**src/rtl/rv_div_pkg.sv**
```systemverilog
// Shared constants, op codes and state encodings for the RV32M divide sequencer.
package rv_div_pkg;

    localparam int DIV_XLEN  = 32;
    localparam int DIV_ITERS = 32;

    localparam logic [1:0] DIV_OP_DIV  = 2'b00;
    localparam logic [1:0] DIV_OP_DIVU = 2'b01;
    localparam logic [1:0] DIV_OP_REM  = 2'b10;
    localparam logic [1:0] DIV_OP_REMU = 2'b11;

    typedef enum logic [2:0] {
        DIV_ST_IDLE = 3'd0,
        DIV_ST_PREP = 3'd1,
        DIV_ST_ITER = 3'd2,
        DIV_ST_FIX  = 3'd3,
        DIV_ST_DONE = 3'd4
    } div_state_e;

    localparam logic [31:0] DIV_BY_ZERO_Q = 32'hFFFF_FFFF;
    localparam logic [31:0] DIV_OVF_Q     = 32'h8000_0000;

    // funct3[0] clear selects the signed flavours (DIV, REM).
    function automatic logic div_is_signed(input logic [1:0] op);
        return ~op[0];
    endfunction

endpackage

```
**src/rtl/div_step.sv**
```systemverilog
// One combinational restoring-division step on {rem, quo}.
module div_step
    import rv_div_pkg::*;
#(
    parameter int XLEN = DIV_XLEN
) (
    input  logic [XLEN-1:0] i_rem,
    input  logic [XLEN-1:0] i_quo,
    input  logic [XLEN-1:0] i_divisor,
    output logic [XLEN-1:0] o_rem,
    output logic [XLEN-1:0] o_quo
);

    logic [XLEN:0] w_shift;
    logic [XLEN:0] w_trial;

    assign w_shift = {i_rem, i_quo[XLEN-1]};
    assign w_trial = w_shift - {1'b0, i_divisor};

    // A set MSB on the XLEN+1 bit trial means the divisor did not fit: restore.
    assign o_rem = w_trial[XLEN] ? w_shift[XLEN-1:0] : w_trial[XLEN-1:0];
    assign o_quo = {i_quo[XLEN-2:0], ~w_trial[XLEN]};

endmodule

```
**src/rtl/div_ctrl.sv**
```systemverilog
// RV32M DIV/DIVU/REM/REMU sequencer: 32-step restoring divide with RISC-V special cases.
// Build option DIV_EARLY_OUT_EN skips the iterations when |divisor| > |dividend|.
module div_ctrl
    import rv_div_pkg::*;
#(
    parameter int XLEN  = DIV_XLEN,
    parameter int ITERS = DIV_ITERS
) (
    input  logic            clk,
    input  logic            rst_n,
    input  logic            start,
    input  logic [1:0]      op,
    input  logic [XLEN-1:0] opr_1,
    input  logic [XLEN-1:0] opr_2,
    output logic            busy,
    output logic            done,
    output logic [XLEN-1:0] out,
    output logic [2:0]      dbg_state
);

    localparam int CNT_W = $clog2(ITERS);

    // Handshake: start is taken only while busy is low; done pulses for one
    // cycle with out valid, and out then holds until the next done.

    div_state_e      r_state;
    div_state_e      w_state_nxt;
    logic [1:0]      r_op;
    logic [XLEN-1:0] r_quo;
    logic [XLEN-1:0] r_rem;
    logic [XLEN-1:0] r_div;
    logic [XLEN-1:0] r_out;
    logic [CNT_W-1:0] r_cnt;
    logic            r_q_neg;
    logic            r_r_neg;

    logic            w_div_zero;
    logic            w_ovf;
    logic            w_fast;
    logic [XLEN-1:0] w_fast_res;
    logic            w_signed;
    logic [XLEN-1:0] w_dvd_abs;
    logic [XLEN-1:0] w_div_abs;
    logic [XLEN-1:0] w_step_rem;
    logic [XLEN-1:0] w_step_quo;
    logic [XLEN-1:0] w_fix_res;
`ifdef DIV_EARLY_OUT_EN
    logic            w_early;
    assign w_early = (w_div_abs > w_dvd_abs);
`endif

    assign w_div_zero = (opr_2 == '0);
    assign w_ovf      = div_is_signed(op) && (opr_1 == DIV_OVF_Q) && (opr_2 == '1);
    assign w_fast     = w_div_zero || w_ovf;
    assign w_fast_res = w_div_zero ? (op[1] ? opr_1 : DIV_BY_ZERO_Q)
                                   : (op[1] ? '0 : DIV_OVF_Q);

    // In PREP r_quo/r_div still hold the raw operands captured at start.
    assign w_signed  = div_is_signed(r_op);
    assign w_dvd_abs = (w_signed && r_quo[XLEN-1]) ? -r_quo : r_quo;
    assign w_div_abs = (w_signed && r_div[XLEN-1]) ? -r_div : r_div;

    assign w_fix_res = r_op[1] ? (r_r_neg ? -r_rem : r_rem)
                               : (r_q_neg ? -r_quo : r_quo);

    div_step #(.XLEN(XLEN)) u_step (
        .i_rem     (r_rem),
        .i_quo     (r_quo),
        .i_divisor (r_div),
        .o_rem     (w_step_rem),
        .o_quo     (w_step_quo)
    );

    always_ff @(posedge clk or negedge rst_n) begin
        if (!rst_n) begin
            r_state <= DIV_ST_IDLE;
        end else begin
            r_state <= w_state_nxt;
        end
    end

    always_comb begin
        w_state_nxt = r_state;
        case (r_state)
            DIV_ST_IDLE: begin
                if (start) begin
                    w_state_nxt = w_fast ? DIV_ST_DONE : DIV_ST_PREP;
                end
            end
            DIV_ST_PREP: begin
`ifdef DIV_EARLY_OUT_EN
                w_state_nxt = w_early ? DIV_ST_FIX : DIV_ST_ITER;
`else
                w_state_nxt = DIV_ST_ITER;
`endif
            end
            DIV_ST_ITER: begin
                if (r_cnt == '0) begin
                    w_state_nxt = DIV_ST_FIX;
                end
            end
            DIV_ST_FIX:  w_state_nxt = DIV_ST_DONE;
            DIV_ST_DONE: w_state_nxt = DIV_ST_IDLE;
            default:     w_state_nxt = DIV_ST_IDLE;
        endcase
    end

    always_ff @(posedge clk or negedge rst_n) begin
        if (!rst_n) begin
            r_op    <= '0;
            r_quo   <= '0;
            r_rem   <= '0;
            r_div   <= '0;
            r_out   <= '0;
            r_cnt   <= '0;
            r_q_neg <= 1'b0;
            r_r_neg <= 1'b0;
        end else begin
            case (r_state)
                DIV_ST_IDLE: begin
                    if (start) begin
                        r_op  <= op;
                        r_quo <= opr_1;
                        r_div <= opr_2;
                        if (w_fast) begin
                            r_out <= w_fast_res;
                        end
                    end
                end
                DIV_ST_PREP: begin
                    r_quo   <= w_dvd_abs;
                    r_div   <= w_div_abs;
                    r_rem   <= '0;
                    r_cnt   <= CNT_W'(ITERS - 1);
                    r_q_neg <= w_signed && (r_quo[XLEN-1] ^ r_div[XLEN-1]);
                    r_r_neg <= w_signed && r_quo[XLEN-1];
`ifdef DIV_EARLY_OUT_EN
                    if (w_early) begin
                        r_quo <= '0;
                        r_rem <= w_dvd_abs;
                    end
`endif
                end
                DIV_ST_ITER: begin
                    r_rem <= w_step_rem;
                    r_quo <= w_step_quo;
                    r_cnt <= r_cnt - 1'b1;
                end
                DIV_ST_FIX: begin
                    r_out <= w_fix_res;
                end
                default: begin
                end
            endcase
        end
    end

    assign busy      = (r_state != DIV_ST_IDLE);
    assign done      = (r_state == DIV_ST_DONE);
    assign out       = r_out;
    assign dbg_state = r_state;

endmodule

```
**config.mk**
```make
export PLATFORM = ihp-sg13g2
export DESIGN_NAME = div_ctrl
export DESIGN_NICKNAME = d
export VERILOG_FILES = /design/src/rtl/rv_div_pkg.sv /design/src/rtl/div_step.sv /design/src/rtl/div_ctrl.sv
export SDC_FILE = /design/constraint.sdc
export NUM_CORES = 1
export LEC_CHECK = 0
export ABC_AREA = 1
export BUFFER_PORTS_ARGS = -buffer_cell sg13g2_buf_4
export CAP_MARGIN = 40
export CELL_PAD_IN_SITES_DETAIL_PLACEMENT = 1
export CELL_PAD_IN_SITES_GLOBAL_PLACEMENT = 1
export CORE_MARGIN = 22
export CORE_UTILIZATION = 42
export DETAILED_ROUTE_END_ITERATION = 12
export PLACE_DENSITY_LB_ADDON = 0.1
export SLEW_MARGIN = 30
export SYNTH_ARGS = -nofsm -noshare
export SYNTH_HDL_FRONTEND = slang
export SYNTH_SLANG_ARGS = --single-unit
```
**constraint.sdc**
```tcl
create_clock -name clk -period 3.35 [get_ports clk]
set_input_delay 0.1675 -clock clk [delete_from_list [all_inputs] [get_ports clk]]
set_output_delay 0.1675 -clock clk [all_outputs]
set_load 0.05 [all_outputs]
```
==> results by group, run 1 <==
Finish
  • Multi-input gate area: 10500 sq um
  • Ant. Diodes: 0
  • Share of cells above drive strength 1: 0.169
  • Commonest non-fill, non-tap cell in the layout: buf_1
  • Layout Cells excl Fill: 1843
  • Fill cell count: 3285
  • Most frequent cells in the layout: 240 x buf_1, 213 x nand2_1, 167 x o21ai_1
  • Utilization after layout: 0.526
  • Reg area: 6870 sq um
  • Area Overhead vs Synth: 23.7%
  • Cell area after layout: 23700 sq um
  • Nets: 1902

Run status
  • Failing checks: fanout limit
  • Status: complete, but fails checks

Logic synthesis
  • Seq/Total Area, Yosys: 0.358
  • Mapped Area: 19200 sq um
  • Flops & latches, synth: 140
  • Leading area contributor after synthesis: dfrbpq_1
  • Post-synth top area share: 0.358
  • Mapped Avg Cell Area: 12.7 sq um
  • Syn nets: 1578
  • Synth cell types: 33
  • Synth warn: 1
  • Synth area leaders: dfrbpq_1 36%, nand2_1 8.9%, o21ai_1 7.9%
  • Ys flop type: dfrbpq_1
  • Post-Syn Instances: 1509

CTS
  • Clock buffer depth: 3
  • Clock sink total: 140
  • Num CTS Buffers: 49
  • CTS tree: built
  • Clk Latency, worst-skew pair: 0.37 ns
  • H-Tree Depth: 5
  • Clock-pin slew on the worst setup and hold paths: 0.03 ns
  • Root buffer cell: buf_8

Route
  • DRC Markers: 0
  • Routed wl Metal4: 1450 um
  • Initial drt markers: 536
  • Wire length on Metal3: 22600 um
  • Max layer used: Metal5
  • Wl on Metal2: 29600 um
  • DR WL/cell: 29.1 um
  • Vias per cell: 6.16
  • Antenna Nets Post-Route: 0
  • 1st-pass router iterations: 4
  • Detailed Route WL: 53600 um
  • Vias: 11.4k

Floorplanning
  • Starting density of the core: 0.425
  • Die width: 258 um
  • Tap cells: 0
  • Row Count: 56
  • Chip Height: 258 um
  • Core box area: 45100 sq um
  • Top Ports: 106
  • DIE AREA: 66400 sq um

Timing
  • Slew margin rel.: 0.803
  • Period utilisation layout: 0.970
  • Number of max-slew violations in the final report: 0
  • Worst-Margin Slew: 0.493 ns
  • Hold slack: 0.0271 ns
  • Fin crit period: 3.25 ns
  • Maximum clock frequency: 308 MHz
  • Final Hold Viols: 0
  • Number of setup violations in the final report: 0
  • Clock Skew: 0.00954 ns
  • Max-fanout violation count: 1
  • RSZ-0062 raised after global routing: yes

Power
  • VDD IR max: 0.00627 V
  • Pwr Total: 10.4 mW
  • Pwr dens: 437 nW/um^2
  • Pleak: 1290 nW

Place
  • HPWL after DPL: 41200 um
  • Port bufs: 105
  • Final Wtd Congestion: 0.495
  • Dpl cells: 1678
  • DP Area: 21000 sq um

Setup path
  • Buffers & Inverters on Critical Path: 20
  • CP Launch Type: register
  • Kind of end point of the critical path: register
  • Reg2reg path depth: 41
  • Crit path DAT: 3.49 ns
  • CP top delay family: simple AND/OR/NAND/NOR gates
  • Critical path depth: 41
  • Crit path required time: 3.59 ns
  • Crit-path slowest cell: dfrbpq_2
  • Worst path max stage delay: 0.20 ns
  • Crit Path Class: register to register
  • CP Max Fanout: 5

GRT
  • Vias in the first global route: 11.8k
  • First-pass GRT wire length: 80000 um
  • Total grt overflow: 0
  • Initial antenna violation count: 0
  • Pin count of the biggest net entering global routing: 17
  • Global Route Usage Sum: 0.104

Flow run
  • Maximum Capacitance Violations: 0

Hold path
  • HP Class: input port to asynchronous set/reset pin
[Yosys cell counts (8+ instances only)]
library cell,instances
inv_1,155
xor2_1,10
nor2_1,74
dfrbpq_1,140
nand2b_1,32
a221oi_1,16
nor2b_1,10
inv_2,18
nand4_1,12
nand2_2,21
buf_2,17
o21ai_1,167
buf_4,8
nor4_1,13
nor2_2,33
a21o_1,20
nor3_1,8
a21oi_1,155
nand3b_1,20
xnor2_1,67
a22oi_1,66
buf_1,68
nand2_1,236
nand3_1,120
[state kept, by name (all words and copies together), names as in the netlist]
register and flops:
dbg_state 3, r_cnt 5, r_div 32, r_rem 32
out 32, r_q_neg 1, r_r_neg 1, r_quo 32
r_op 2
[worst paths after layout]
kind,startpoint,end,slack (ns)
max,r_rem[0],out[20],0.1
min,rst_n,out[15],0.03
max reg2reg,r_rem[0],out[20],0.1
min reg2reg,out[10],out[10],0.30
max in group asynchronous,rst_n,r_rem[22],2.37
min in group clk,opr_1[10],out[10],0.03
[stage by stage]
step	setup WS, ns	TNS (ns)
4_1_cts	-0.00868	-0.00868
3_5_place_dp	-0.165	-0.938
2_1_floorplan	0.190	0
5_1_grt	-0.288	-4.79
3_3_place_gp	0.0412	0
6_report	0.0989	0
[repair_timing]
item	4_1_cts	5_1_grt
hold endpoints to repair	9	1
pin swaps	6	36
gates resized for setup	9	60
endpoints found under the setup margin	39	51
hold buffers	9	1
setup buffers	10	84
[layer usage]
layer / global-route usage / up-vias
Metal5: 0 / -
Metal4: 0.000862 / 2
Metal3: 0.161 / 190
Metal2: 0.265 / 5309
Metal1: - / 5860
[kinds of logic after synthesis]
family	synth area share
buffers and inverters	0.104
multiplexers	0.000946
AO/OA/AOI/OAI	0.217
AND/OR/NAND/NOR	0.262
XOR/XNOR	0.0583
flip-flops	0.358
[layout make-up]
class / count / area share
inverter: 175 / 0.0429
multi-input combinational: 1093 / 0.443
clock inverter: 12 / 0.00275
sequential: 140 / 0.290
clock buffer: 49 / 0.0634
timing repair buffer: 374 / 0.158
[worst reg2reg max path, delay by kind of cell, from the launching register on]
family | cells | stage delay, ns
simple gates | 20 | 1.72
compound gates | 1 | 0.05
flops | 1 | 0.20
buf+inv | 20 | 1.14
[where the power goes]
part,internal [mW],switching (mW)
sequential,3.22,0.441
combinational,1.70,2.91
clock,1.43,0.660
total,6.34,4.01
(Power assumes the default switching activity.)
==> run 2, diff against run 1 <==
Settings changed: PLACE_DENSITY set to 0.84, PLACE_DENSITY_LB_ADDON 0.1 to not set, SKIP_LAST_GASP set to 1.
==> run 2 against run 1 <==
Compared with the run above: the flow finishes with violations (fanout limit, setup timing); clock-buffer cell count is the same; design area grew 0.96%; clock power about the same; critical path depth stayed put; fmax decreased by 7.9%; largest cell class unchanged; largest power group unchanged.
==> results by group, run 2 (synthesis results as in run 1) <==
Run status
  • Failing checks: fanout limit, setup timing (was fanout limit)
  • Status: complete, but fails checks (unchanged)

Power
  • Seq pwr share: 0.339 (was 0.353)
  • VDD IR max: 0.0102 V (was 0.00627 V)
  • Pwr dens: 451 nW/um^2 (was 437 nW/um^2)
  • Pint: 6.44 mW (was 6.34 mW)
  • P_sw: 4.36 mW (was 4.01 mW)
  • Pwr Total: 10.8 mW (was 10.4 mW)
  • Pleak: 1250 nW (was 1290 nW)
  • Logic pwr share: 0.467 (was 0.445)
  • Net Sw Frac: 0.404 (was 0.387)
  • Clk pwr share: 0.194 (was 0.202)

Setup path
  • Kind of end point of the critical path: register (unchanged)
  • Critical Path Most Common Cell: nor2_2
  • Worst reg-to-reg setup slack: -0.18 ns (was 0.1 ns)
  • Crit-path slowest cell: dfrbpq_2 (unchanged)
  • CP Max Fanout: 4 (was 5)
  • CP Launch Type: register (unchanged)
  • Crit path required time: 3.59 ns (about the same)
  • Crit Path Class: register to register (unchanged)
  • Worst path max stage delay: 0.20 ns (about the same)
  • Crit path DAT: 3.78 ns (was 3.49 ns)

Floorplanning
  • DIE AREA: 66400 sq um (unchanged)
  • Tap cells: 0 (unchanged)
  • Core box area: 45100 sq um (unchanged)
  • Die width: 258 um (unchanged)
  • Top Ports: 106 (unchanged)
  • Row Count: 56 (unchanged)
  • Starting density of the core: 0.425 (unchanged)
  • Chip Height: 258 um (unchanged)

Route
  • Vias: 12.7k (was 11.4k)
  • 1st-pass router iterations: 5 (was 4)
  • Antenna Nets Post-Route: 0 (unchanged)
  • DRC Markers: 0 (unchanged)
  • Detailed Route WL: 60100 um (was 53600 um)
  • Vias per cell: 6.75 (was 6.16)
  • DR WL/cell: 32.0 um (was 29.1 um)
  • Initial drt markers: 912 (was 536)

GRT
  • First-pass GRT wire length: 88300 um (was 80000 um)
  • Global Route Usage Sum: 0.115 (was 0.104)
  • Pin count of the biggest net entering global routing: 17 (unchanged)
  • Vias in the first global route: 12.3k (was 11.8k)
  • Initial antenna violation count: 0 (unchanged)
  • Total grt overflow: 0 (unchanged)

Finish
  • Multi-input gate area: 10500 sq um (about the same)
  • Nets: 1936 (was 1902)
  • Most frequent cells in the layout: 275 x buf_1, 207 x nand2_1, 167 x o21ai_1 (was 240 x buf_1, 213 x nand2_1, 167 x o21ai_1)
  • Commonest non-fill, non-tap cell in the layout: buf_1 (unchanged)
  • Area Overhead vs Synth: 24.8% (was 23.7%)
  • Cell area after layout: 23900 sq um (was 23700 sq um)
  • Share of cells above drive strength 1: 0.168 (was 0.169)
  • Fill cell count: 3306 (was 3285)
  • Layout Cells excl Fill: 1877 (was 1843)
  • Reg area: 6870 sq um (unchanged)
  • Ant. Diodes: 0 (unchanged)

Place
  • HPWL after DPL: 40700 um (was 41200 um)
  • DP Area: 20900 sq um (was 21000 sq um)
  • Dpl cells: 1671 (was 1678)
  • Port bufs: 105 (unchanged)
  • Final Wtd Congestion: 0.512 (was 0.495)

Timing
  • Final Hold Viols: 0 (unchanged)
  • RSZ-0062 raised after global routing: yes (unchanged)
  • Post-route setup slack: -0.181 ns (was 0.0989 ns)
  • Max-fanout violation count: 1 (unchanged)
  • Fin crit period: 3.53 ns (was 3.25 ns)
  • Number of setup violations in the final report: 3 (was 0)
  • Number of max-slew violations in the final report: 0 (unchanged)
  • Hold slack: 0.0307 ns (was 0.0271 ns)
  • Worst-Margin Slew: 0.501 ns (was 0.493 ns)
  • Maximum clock frequency: 283 MHz (was 308 MHz)
  • Slew margin rel.: 0.800 (was 0.803)
  • Clock Skew: 0.0149 ns (was 0.00954 ns)
  • Setup_tns: -0.515 ns (was 0 ns)
  • Period utilisation layout: 1.05 (was 0.970)

CTS
  • Clock-pin slew on the worst setup and hold paths: 0.03 ns (about the same)
  • Root buffer cell: buf_8 (unchanged)
  • Clock buffer depth: 3 (unchanged)
  • Clk Latency, worst-skew pair: 0.38 ns (was 0.37 ns)
  • H-Tree Depth: 5 (unchanged)
  • Num CTS Buffers: 49 (unchanged)
  • CTS tree: built (unchanged)
  • Clock sink total: 140 (unchanged)

Flow run
  • Maximum Capacitance Violations: 0 (unchanged)

Hold path
  • HP Class: input port to register (was input port to asynchronous set/reset pin)
[run 2: cell types whose count changed in the layout (fill, tap and decap cells not counted), moves of 4 or more]
cell and change:
nand2_2 +6, nand2_1 -6, buf_8 -4, buf_1 +35
[run 2: metal layers]
layer,part of all wire,up-vias,track usage,routed length [um]
Metal5,0.0011,-,0,69
Metal2,0.54,6056,0.313,32500
Metal1,-,5912,-,-
Metal3,0.37,698,0.154,22300
Metal4,0.087,10,0.0124,5210
[run 2: timing repair]
| item | CTS | global route |
|---|---|---|
| pin swaps | 7 | 37 |
| hold buffers | 8 | 4 |
| gates resized for setup | 13 | 63 |
| endpoints found under the setup margin | 42 | 54 |
| endpoints found under the hold margin | 9 | 4 |
| setup buffers | 89 | 78 |
[run 2: layout make-up]
class,count,share of cell area
multi-input combinational,1093,0.440
sequential,140,0.287
timing repair buffer,408,0.165
clock buffer,49,0.0628
inverter,175,0.0427
clock inverter,12,0.00273
[run 2: worst paths after layout]
kind,from,endpoint,depth (start not counted)
max in group asynchronous,rst_n,r_div[25],6
min reg2reg,out[19],out[19],2
max reg2reg,r_rem[0],out[31],41
max,r_rem[0],out[31],41
min,opr_1[19],r_quo[19],3
min in group asynchronous,rst_n,out[10],2
[run 2: through the flow]
stage	setup slack [ns]	utilization
6_report	-0.181	0.531
5_1_grt	-0.425	0.531
4_1_cts	-0.0213	0.517
3_5_place_dp	-0.178	0.464
3_3_place_gp	0.0505	0.464
2_1_floorplan	0.190	-
[run 2: worst max-delay path, delay by kind of cell, from the launching register on]
family,cells,cell delay [ns]
AO/OA/AOI/OAI,2,0.14
flip-flops,1,0.20
buffers and inverters,10,0.61
AND/OR/NAND/NOR,29,2.47
[run 2: power by group through the flow]
stage,combinational (mW),clock [mW],sequential [mW]
global placement,3.97,0,3.64
global route,5.51,2.18,3.72
CTS,4.61,2.08,3.66
floorplan,2.69,0,3.81
detailed placement,4.13,0,3.66
finish,5.04,2.10,3.66
==> run 3, diff against run 2 <==
Settings changed: TNS_END_PERCENT set to 1.
==> run 3 against run 2 <==
Compared with the run above: the flow still finishes with violations (fanout limit, setup timing); clock skew up 0.0012 ns; combinational power about the same; critical path type unchanged; sequential cell count unchanged; clock-buffer cell count unchanged; via count down 0.28%; clock power about the same; critical endpoint is now out[30]; first-iteration DRC count down 2.7%; setup slack better by 0.058 ns.
==> results by group, run 3 (synthesis results as in run 1) <==
Run status
  • Status: complete, but fails checks (unchanged)
  • Failing checks: fanout limit, setup timing (unchanged)

Timing
  • Final Hold Viols: 0 (unchanged)
  • Hold slack: 0.0267 ns (was 0.0307 ns)
  • Post-route setup slack: -0.123 ns (was -0.181 ns)
  • Number of setup violations in the final report: 5 (was 3)
  • Setup_tns: -0.339 ns (was -0.515 ns)
  • Worst-Margin Slew: 0.521 ns (was 0.501 ns)
  • Period utilisation layout: 1.04 (was 1.05)
  • Fin crit period: 3.47 ns (was 3.53 ns)
  • Number of max-slew violations in the final report: 0 (unchanged)
  • Clock Skew: 0.0161 ns (was 0.0149 ns)
  • Slew margin rel.: 0.792 (was 0.800)
  • RSZ-0062 raised after global routing: yes (unchanged)
  • Maximum clock frequency: 288 MHz (was 283 MHz)
  • Max-fanout violation count: 1 (unchanged)

Route
  • Detailed Route WL: 60100 um (about the same)
  • 1st-pass router iterations: 5 (unchanged)
  • Initial drt markers: 887 (was 912)
  • Vias per cell: 6.75 (about the same)
  • Antenna Nets Post-Route: 0 (unchanged)
  • DRC Markers: 0 (unchanged)
  • Vias: 12.6k (was 12.7k)
  • DR WL/cell: 32.1 um (was 32.0 um)

Setup path
  • Worst path max stage delay: 0.20 ns (about the same)
  • Buffers & Inverters on Critical Path: 11 (was 10)
  • Crit path required time: 3.59 ns (about the same)
  • CP Max Fanout: 4 (unchanged)
  • Crit Path Class: register to register (unchanged)
  • Crit path DAT: 3.71 ns (was 3.78 ns)
  • Crit-path slowest cell: dfrbpq_2 (unchanged)
  • CP Launch Type: register (unchanged)
  • CP top delay family: simple AND/OR/NAND/NOR gates (unchanged)
  • Critical Path Most Common Cell: nor2_2 (unchanged)
  • Kind of end point of the critical path: register (unchanged)

CTS
  • Clock-pin slew on the worst setup and hold paths: 0.03 ns (about the same)
  • Num CTS Buffers: 49 (unchanged)
  • Clk Latency, worst-skew pair: 0.38 ns (about the same)
  • H-Tree Depth: 5 (unchanged)
  • Clock buffer depth: 3 (unchanged)
  • Root buffer cell: buf_8 (unchanged)
  • CTS tree: built (unchanged)
  • Clock sink total: 140 (unchanged)

GRT
  • Vias in the first global route: 12.2k (was 12.3k)
  • Global Route Usage Sum: 0.117 (was 0.115)
  • Total grt overflow: 0 (unchanged)
  • Pin count of the biggest net entering global routing: 17 (unchanged)
  • Initial antenna violation count: 0 (unchanged)
  • First-pass GRT wire length: 89100 um (was 88300 um)

Place
  • HPWL after DPL: 40700 um (unchanged)
  • Port bufs: 105 (unchanged)
  • DP Area: 20900 sq um (unchanged)
  • Dpl cells: 1671 (unchanged)
  • Dpl ws: -0.178 ns (unchanged)
  • Final Wtd Congestion: 0.512 (unchanged)

Floorplanning
  • Tap cells: 0 (unchanged)
  • Die width: 258 um (unchanged)
  • DIE AREA: 66400 sq um (unchanged)
  • Core box area: 45100 sq um (unchanged)
  • Top Ports: 106 (unchanged)
  • Chip Height: 258 um (unchanged)
  • Starting density of the core: 0.425 (unchanged)
  • Row Count: 56 (unchanged)

Finish
  • Area Overhead vs Synth: 24.3% (was 24.8%)
  • Share of cells above drive strength 1: 0.159 (was 0.168)
  • Utilization after layout: 0.528 (was 0.531)
  • Cell area after layout: 23800 sq um (was 23900 sq um)
  • Ant. Diodes: 0 (unchanged)
  • Most frequent cells in the layout: 271 x buf_1, 211 x nand2_1, 167 x o21ai_1 (was 275 x buf_1, 207 x nand2_1, 167 x o21ai_1)
  • Nets: 1932 (was 1936)
  • Layout Cells excl Fill: 1873 (was 1877)
  • Commonest non-fill, non-tap cell in the layout: buf_1 (unchanged)

Power
  • Clk pwr share: 0.195 (was 0.194)
  • Pwr dens: 454 nW/um^2 (was 451 nW/um^2)
  • Seq pwr share: 0.339 (about the same)
  • Logic pwr share: 0.465 (was 0.467)
  • Pwr Total: 10.8 mW (about the same)
  • P_sw: 4.36 mW (about the same)
  • Pint: 6.45 mW (was 6.44 mW)
  • Net Sw Frac: 0.403 (was 0.404)
  • VDD IR max: 0.0248 V (was 0.0102 V)
  • Pleak: 1260 nW (was 1250 nW)

Hold path
  • HP Class: input port to register (unchanged)

Flow run
  • Maximum Capacitance Violations: 0 (unchanged)
[run 3: final timing paths]
kind | cells past startpoint | slack, ns | start | end
worst max-delay path | 41 | -0.12 | r_rem[0] | out[30]
worst min-delay path | 3 | 0.03 | opr_1[2] | r_quo[2]
worst max register to register | 41 | -0.12 | r_rem[0] | out[30]
worst min register to register | 2 | 0.30 | out[19] | out[19]
max in group asynchronous | 6 | 1.97 | rst_n | r_div[25]
min in group asynchronous | 2 | 0.37 | rst_n | out[10]
[run 3: layer usage]
layer	vias to the layer above	wire length, um	GRT usage
Metal1	5898	-	-
Metal2	6101	32400	0.320
Metal5	-	33	0
Metal3	631	22600	0.155
Metal4	10	5040	0.0127
[run 3: area by class of cell]
cell class | count | area [sq um]
Sequential cell | 140 | 6870
Multi-Input combinational cell | 1093 | 10500
Timing Repair Buffer | 404 | 3910
Inverter | 175 | 1010
Clock buffer | 49 | 1500
Clock inverter | 12 | 65.3
Fill cell | 3310 | 21300
[run 3: worst min-delay path, delay by kind of cell]
family / cells / cell delay (ns)
AO/OA/AOI/OAI: 2 / 0.14
buffers and inverters: 1 / 0.06
[run 3: power by group through the flow]
stage               logic, mW  clock network (mW)  registers [mW]
floorplan                2.69                   0            3.81
global placement         3.97                   0            3.64
detailed placement       4.13                   0            3.66
CTS                      4.61                2.08            3.66
global route             5.49                2.19            3.73
finish                   5.03                2.11            3.67
[run 3: what timing repair did]
item / 4_1_cts / 5_1_grt
setup buffers: 88 / 61
gates resized for setup: 13 / 38
pin swaps: 7 / 27
hold buffers: 8 / 6
setup endpoints to repair: 42 / 54
endpoints found under the hold margin: 9 / 6
